**src/rtl/tank_level_controller.sv**
```systemverilog
// rtl/tank_level_controller.sv - closed-loop fill/consume supervisor for one tank
//
// Primes an empty tank, keeps the level inside a LOW_TH..HIGH_TH hysteresis
// band, drains on overfill, gates consumer demand on a safe level, and latches
// a fault on a persistent tank error or a fill that stops raising the level.
//
// Ports:
//   clk          clock, all logic on the rising edge
//   rst_n        asynchronous active-low reset
//   enable       run request; 0 returns to IDLE (the only exit from FAULT)
//   demand       consumer wants to draw
//   height       tank level, unsigned
//   error        tank out-of-range flag
//   fill         registered fill drive to the tank
//   consume      registered consume drive to the tank
//   alarm        registered, 1 while in FAULT
//   state        IDLE=0, PRIME=1, REGULATE=2, DRAIN=3, FAULT=4
//   cons_count   saturating count of cycles with consume=1

module tank_level_controller #(
   parameter int unsigned LOW_TH       = 40,
   parameter int unsigned HIGH_TH      = 90,
   parameter int unsigned MAX_H        = 100,
   parameter int unsigned MIN_H        = 30,
   parameter int unsigned ERR_LIMIT    = 4,
   parameter int unsigned FILL_TIMEOUT = 64
) (
   input  logic        clk,
   input  logic        rst_n,
   input  logic        enable,
   input  logic        demand,
   input  logic [7:0]  height,
   input  logic        error,
   output logic        fill,
   output logic        consume,
   output logic        alarm,
   output logic [2:0]  state,
   output logic [15:0] cons_count
);

   localparam int unsigned ERR_W = $clog2(ERR_LIMIT + 1);
   localparam int unsigned WD_W  = $clog2(FILL_TIMEOUT + 1);

   // Counters fault when the *next* value would hit the limit, so compare
   // the current value against limit-1.
   localparam logic [ERR_W-1:0] ERR_LAST = ERR_W'(ERR_LIMIT - 1);
   localparam logic [WD_W-1:0]  WD_LAST  = WD_W'(FILL_TIMEOUT - 1);

   localparam logic [7:0] LOW_H  = 8'(LOW_TH);
   localparam logic [7:0] HIGH_H = 8'(HIGH_TH);
   localparam logic [7:0] MAX_HB = 8'(MAX_H);
   localparam logic [7:0] MIN_HB = 8'(MIN_H);

   typedef enum logic [2:0] {
      ST_IDLE     = 3'd0,
      ST_PRIME    = 3'd1,
      ST_REGULATE = 3'd2,
      ST_DRAIN    = 3'd3,
      ST_FAULT    = 3'd4
   } state_t;

   state_t           state_q;
   logic             fill_q;
   logic             consume_q;
   logic             alarm_q;
   logic [15:0]      cons_count_q, cons_count_d;
   logic [ERR_W-1:0] err_cnt_q, err_cnt_d;
   logic [WD_W-1:0]  wd_q, wd_d;
   logic [7:0]       prev_q;
   logic             err_fault;
   logic             wd_fault;
   logic             band_fill_d;
   logic             gated_consume_d;

   always_comb begin
      // Error counter only runs once the tank is primed; it reports error
      // while filling from empty.
      err_cnt_d = '0;
      err_fault = 1'b0;
      if ((state_q == ST_REGULATE || state_q == ST_DRAIN) && error) begin
         if (err_cnt_q == ERR_LAST) begin
            err_fault = 1'b1;
         end else begin
            err_cnt_d = err_cnt_q + ERR_W'(1);
         end
      end

      // Watchdog counts fill cycles that fail to raise the level.
      wd_d     = '0;
      wd_fault = 1'b0;
      if (fill_q && (state_q == ST_PRIME || state_q == ST_REGULATE) &&
          !(height > prev_q)) begin
         if (wd_q == WD_LAST) begin
            wd_fault = 1'b1;
         end else begin
            wd_d = wd_q + WD_W'(1);
         end
      end

      // Hysteresis: set below LOW, clear at/above HIGH, hold in between.
      if (height < LOW_H) begin
         band_fill_d = 1'b1;
      end else if (height >= HIGH_H) begin
         band_fill_d = 1'b0;
      end else begin
         band_fill_d = fill_q;
      end

      gated_consume_d = demand && (height > MIN_HB);

      cons_count_d = cons_count_q;
      if (consume_q && cons_count_q != 16'hFFFF) begin
         cons_count_d = cons_count_q + 16'd1;
      end
   end

   always_ff @(posedge clk or negedge rst_n) begin
      if (!rst_n) begin
         state_q      <= ST_IDLE;
         fill_q       <= 1'b0;
         consume_q    <= 1'b0;
         alarm_q      <= 1'b0;
         cons_count_q <= '0;
         err_cnt_q    <= '0;
         wd_q         <= '0;
         prev_q       <= '0;
      end else begin
         prev_q       <= height;
         cons_count_q <= cons_count_d;

         if (err_fault || wd_fault) begin
            state_q   <= ST_FAULT;
            fill_q    <= 1'b0;
            consume_q <= 1'b0;
            alarm_q   <= 1'b1;
            err_cnt_q <= '0;
            wd_q      <= '0;
         end else if (!enable) begin
            state_q   <= ST_IDLE;
            fill_q    <= 1'b0;
            consume_q <= 1'b0;
            alarm_q   <= 1'b0;
            err_cnt_q <= '0;
            wd_q      <= '0;
         end else begin
            err_cnt_q <= err_cnt_d;
            wd_q      <= wd_d;
            case (state_q)
               ST_IDLE: begin
                  state_q   <= ST_PRIME;
                  fill_q    <= 1'b1;
                  consume_q <= 1'b0;
                  alarm_q   <= 1'b0;
               end
               ST_PRIME: begin
                  alarm_q <= 1'b0;
                  if (height >= LOW_H) begin
                     state_q   <= ST_REGULATE;
                     fill_q    <= band_fill_d;
                     consume_q <= gated_consume_d;
                  end else begin
                     fill_q    <= 1'b1;
                     consume_q <= 1'b0;
                  end
               end
               ST_REGULATE: begin
                  alarm_q <= 1'b0;
                  if (height > MAX_HB) begin
                     state_q   <= ST_DRAIN;
                     fill_q    <= 1'b0;
                     consume_q <= 1'b1;
                  end else begin
                     fill_q    <= band_fill_d;
                     consume_q <= gated_consume_d;
                  end
               end
               ST_DRAIN: begin
                  alarm_q <= 1'b0;
                  fill_q  <= 1'b0;
                  if (height <= HIGH_H) begin
                     state_q   <= ST_REGULATE;
                     consume_q <= gated_consume_d;
                  end else begin
                     consume_q <= 1'b1;
                  end
               end
               ST_FAULT: begin
                  fill_q    <= 1'b0;
                  consume_q <= 1'b0;
                  alarm_q   <= 1'b1;
               end
               default: begin
                  state_q   <= ST_IDLE;
                  fill_q    <= 1'b0;
                  consume_q <= 1'b0;
                  alarm_q   <= 1'b0;
               end
            endcase
         end
      end
   end

   assign fill       = fill_q;
   assign consume    = consume_q;
   assign alarm      = alarm_q;
   assign state      = state_q;
   assign cons_count = cons_count_q;

endmodule
```
**config.mk**
```make
export PLATFORM = asap7
export DESIGN_NAME = tank_level_controller
export DESIGN_NICKNAME = d
export VERILOG_FILES = /design/src/rtl/tank_level_controller.sv
export SDC_FILE = /design/constraint.sdc
export NUM_CORES = 1
export LEC_CHECK = 0
export ABC_AREA = 1
export BUFFER_PORTS_ARGS = -buffer_cell BUFx2_ASAP7_75t_R
export CORE_UTILIZATION = 30
export CORNER = TC
export DETAILED_ROUTE_END_ITERATION = 7
export PLACE_DENSITY = 0.47
export RECOVER_POWER = 50
export SLEW_MARGIN = 25
export SYNTH_ARGS = -nofsm -noshare
export SYNTH_HDL_FRONTEND = slang
export SYNTH_SLANG_ARGS = --single-unit
```
**constraint.sdc**
```tcl
# times in ps, capacitances in fF
create_clock -name clk -period 360 [get_ports clk]
set_input_delay 36 -clock clk [delete_from_list [all_inputs] [get_ports clk]]
set_output_delay 36 -clock clk [all_outputs]
set_load 2 [all_outputs]
```
Word level (Yosys, flattened, before mapping)
Index checks and enable logic that the tools add are counted.
{ "op_classes": {"n_addsub": 3, "reduce_logical": 11, "n_mux": 34, "magnitude_cmp": 7, "eq_ne": 11} }
{ "ops": {"columns": ["operator", "count"], "rows": [
  ["$mux W7", 4],
  ["$mux W3", 9],
  ["$mux W1", 18],
  ["$add A16 B1 Y16 const B", 1],
  ["$ne A16 B16 Y1 const B", 1],
  ["$pmux W3 S5", 1],
  ["$ne A4 B2 Y1 const B", 3],
  ["$eq A3 B2 Y1 const B", 3],
  ["$ge A8 B6 Y1 const B", 1],
  ["$ge A8 B7 Y1 const B", 1],
  ["$gt A8 B5 Y1 const B", 1],
  ["$gt A8 B7 Y1 const B", 1],
  ["$gt A8 B8 Y1", 1],
  ["$le A8 B7 Y1 const B", 1],
  ["$lt A8 B6 Y1 const B", 1],
  ["$add A7 B1 Y7 const B", 1],
  ["$eq A7 B6 Y1 const B", 1],
  ["$pmux W1 S3", 2],
  ["$logic_and A1 B1 Y1", 5],
  ["$reduce_and A4 Y1", 1],
  ["$add A3 B1 Y3 const B", 1],
  ["$eq A3 B1 Y1 const B", 1],
  ["$eq A3 B3 Y1 const B", 1],
  ["$logic_not A3 Y1", 1],
  ["other kinds (3)", 5]
]} }
{ "word_totals": {"input_bits": 13, "out_inout_bits": 22, "register_bits": 40} }

Logic depth before layout (Yosys ltp)
{ "depth": {"ltp_word": 8, "ltp_mapped": 10, "ltp_nobuf": 9} }

Worst setup path after synthesis
Ideal clock, no wire load.
{ "synth_path": {"kind": "reg2reg", "start": "register cons_count_q[0] (netlist: cons_count[0])", "end": "register cons_count_q[12] (netlist: cons_count[12])", "arrival_time_ps": 299.5, "path_stages_with_launch": 9, "path_buffers": 0, "synth_period_minus_slack_ps": 318.5, "t_required_ps": 341.1, "path_slack_ps": 41.5, "path_cell_list": "DFFASRHQNx1 NOR2x2 NAND2x2 NOR2x2 AND3x4 NAND2x2 OAI21x1 NOR2x1 XOR2x2"} }
{ "synth_via": {"elab_chain_cells": 2, "elab_cells_between_ends": 3, "cone_classes": "add/sub: 1; eq/ne: 1; reduce/logical: 1"} }
{ "synth_lines": {"columns": ["item", "line", "text"], "rows": [
  ["start: declaration", "66", "logic [15:0] cons_count_q, cons_count_d;"],
  ["start signal: assignment", "129", "cons_count_q <= cons_count_d;"],
  ["branches (longest 2 deep; another with $add A16 B1 Y16)", null, null]
]} }
Several ways; the timed one is not identified.
A chain may end at the register's enable or synchronous reset.

Worst setup path after layout
{ "layout_path": {"start": "register cons_count_q[0] (netlist: cons_count[0])", "end": "register cons_count_q[1] (netlist: cons_count[1])"} }
The elaborated chain is that of the path after synthesis.

==> flow_summary.yaml <==
routing:
  first_pass_iters: 2
  wire_per_inst_um: 1.45
  drc_errors: 0
  route.antenna.remaining_nets: 0
  via_count: 2437
  viasPerCell: 5.37
  drt_iter0_markers: 51
  routed_wl_um: 660
floorplan:
  die_w_um: 13.4
  start_util_pct: 31.1
  core_sq_um: 126
  ios: 35
  die_h_um: 13.4
  dieArea_sq_um: 180
  row_count: 41
cells_and_area:
  syn2layout_area_growth_pct: 20.2
  nNetsFinal: 384
  diodes: 0
  drive_gt1_share_pct: 29.3
sta:
  clock.fmax_mhz: 3080
  whs_ps: 4.10
  hold_viol_final: 0
  clock_skew_ps: 3.48
  worstMarginPinSlew_ps: 183
  min_period_ps: 325
  setup_tns_ps: 0
  final_max_slew_viol_count: 0
  fin_crit_sh_pct: 90.3
  setup_viol: 0
  relSlewSlack_pct: 42.9
  rsz0062_at_grt: "no"
worst_setup_path:
  path_max_fanout: 11
  crit_required_ps: 405
  start_kind: "register"
  cp-end-kind: "register"
  crit_type: "register to register"
  worstPathArrival_ps: 370
synth:
  post_synth.cell_area_avg_sq_um: 0.138
  syn-cell-area_sq_um: 39.1
  synth_top_cell_by_area: "DFFASRHQNx1"
  synthTopCellsByArea: "DFFASRHQNx1 (39%), NOR3x1 (7.4%), XOR2x2 (7.4%)"
  ys.warnings.count: 1
  synth_top_area_share_pct: 38.8
  yosysSeqAreaShare_pct: 38.8
  synthesis.instances: 283
  ys_types: 29
  ys_ff_latch: 40
pwr:
  cellPowerDensity_nw_per_um2: 6590
  ir_worst_vdd_mv: 2.06
  p_int_w: 0.000185
  power_frac_clock_pct: 27.6
  combPwrFrac_pct: 35.3
  pwr-share-seq_pct: 37.1
  p_leak_nw: 31.4
  switching_share_pct: 40.2
  p_sw_w: 0.000124
clock_network:
  cts_root_buf: "BUFx4"
  cts_tree: "done"
  cts_setup_buffers: 0
  ctsHoldBuffers: 9
  cts_buffers: 5
  cts_resized: 0
  clk_pin_slew_worst_paths_ps: 25
  cts_max_level: 2
  clk_latency_ps: 58
  clock_sinks: 40
  clock_tree.buffer_depth: 2
placement:
  dp_hpwl_um: 499
  io_buffers: 34
  gp_congestion: 0.525
global_routing:
  grt_max_degree: 41
  grt_pass1_vias: 2450
  grt_usage_pct: 4.91
  grt_overflow: 0
  grt_pass1_wl_um: 1120
flow_run:
  drv_cap: 0
status:
  status: "completed"
hold_path:
  hp-class: "primary input to register"
-- stage by stage --
stage                     instances  worst slack [ps]  utilization [%]  area, sq um  total power (W)
after floorplan                 322              41.5                -         40.8         0.000200
after global placement          435              41.5             36.1         45.3         0.000226
after detailed placement        435              38.0             36.1         45.3         0.000227
after CTS                       452              35.5             37.3         46.8         0.000315
after global routing            454              22.4             37.4         46.9         0.000325
final                           454              35.0             37.4         46.9         0.000309
-- kinds of logic (layout without fill, tap and decap cells) --
group | Yosys count | count (layout) | synth area share (%)
and+or+nand+nor | 122 | 122 | 32.7
xor gates and xnor gates | 19 | 19 | 7.84
other | 1 | 40 | 0.112
buffers and inverters | 57 | 107 | 7.65
AOI/OAI and AO/OA | 44 | 44 | 12.9
DFF | 40 | 40 | 38.8
-- worst paths after layout --
kind | startpoint | end | slack (ps) | cells past startpoint
worst max register to register | cons_count[0] | cons_count[1] | 35 | 9
worst max-delay path | cons_count[0] | cons_count[1] | 35 | 9
min in group asynchronous | rst_n | cons_count[15] | 7 | 1
max in group asynchronous | rst_n | err_cnt_q[0] | 316 | 1
worst min-delay path | height[6] | prev_q[6] | 4 | 2
worst min register to register | cons_count[6] | cons_count[6] | 61 | 1
-- routing by layer --
layer  part of all wire, %  wire [um]  vias up  track usage (%)
M7                       0          0        -                0
M6                       0          0        0                0
M5                     3.3         22        0             1.96
M4                     6.5         43       16             2.05
M3                      45        299       69             9.10
M2                      45        294     1343             11.1
M1                       -          -     1009                -
-- critical path, cell delays in order, from the launching register on --
cell	delay [ps]
DFFASRHQNx1	73
NOR2x2	21
NAND2x2	15
NOR2x2	20
AND3x4	34
NAND2x2	14
OAI21x1	43
BUFx6f	39
NOR2x1	14
XOR2x2	33
-- cell usage in the layout (no fill, tap or decap), types with 2 or more instances in the layout --
cell type / count
OA21x2: 4
AOI21x1: 13
NAND2x2: 2
NOR2x1: 30
XOR2x2: 18
NOR2x2: 3
NOR3x1: 18
OAI21x1: 16
AND2x2: 13
OR3x1: 5
INVx2: 5
BUFx3: 2
AND3x1: 9
BUFx2: 45
NAND3x1: 5
INVx1: 46
OR2x2: 3
NAND2x1: 32
AO21x1: 8
TIEHIx1: 40
BUFx4: 5
DFFASRHQNx1: 40
-- Yosys cell counts --
| cell | number |
|---|---|
| OR2x2 | 3 |
| INVx2 | 7 |
| NOR2x2 | 3 |
| BUFx6f | 2 |
| AND3x4 | 1 |
| OA31x2 | 1 |
| TIEHIx1 | 1 |
| BUFx3 | 2 |
| NOR2x1 | 30 |
| NAND2x1 | 32 |
| NOR3x1 | 18 |
| XOR2x2 | 18 |
| OA21x2 | 4 |
| NAND2x2 | 2 |
| BUFx4f | 1 |
| AND3x2 | 1 |
| AO31x2 | 1 |
| AND2x2 | 13 |
| NAND3x1 | 5 |
| INVx1 | 44 |
| OAI21x1 | 16 |
| BUFx2 | 1 |
| XOR2x1 | 1 |
| AND3x1 | 9 |
| AOI21x1 | 13 |
| DFFASRHQNx1 | 40 |
| AO21x1 | 8 |
| OR3x1 | 5 |
| AO21x2 | 1 |
-- flip-flops by register name (all words and copies together) (netlist names) --
name / flops
alarm: 1
cons_count: 16
consume: 1
err_cnt_q: 3
fill: 1
prev_q: 8
state: 3
wd_q: 7
-- power by group through the flow --
stage          Clock (W)  Sequential (W)  Combinational [W]
2_1_floorplan          0        0.000119          0.0000811
3_3_place_gp           0        0.000118           0.000108
3_5_place_dp           0        0.000118           0.000109
4_1_cts        0.0000889        0.000115           0.000111
5_1_grt        0.0000933        0.000116           0.000116
6_report       0.0000854        0.000115           0.000109
-- layout make-up --
class / count / area (sq um)
repair buffers: 48 / 3.60
inverters: 51 / 2.30
flip-flops and latches: 40 / 15.2
multi-input cells: 185 / 20.9
clock inverters: 2 / 0.175
well taps: 82 / 2.39
tie cells: 40 / 1.75
clock buffers: 6 / 0.685
fillers: 634 / 78.6
Power figures use the tool's default switching activity.
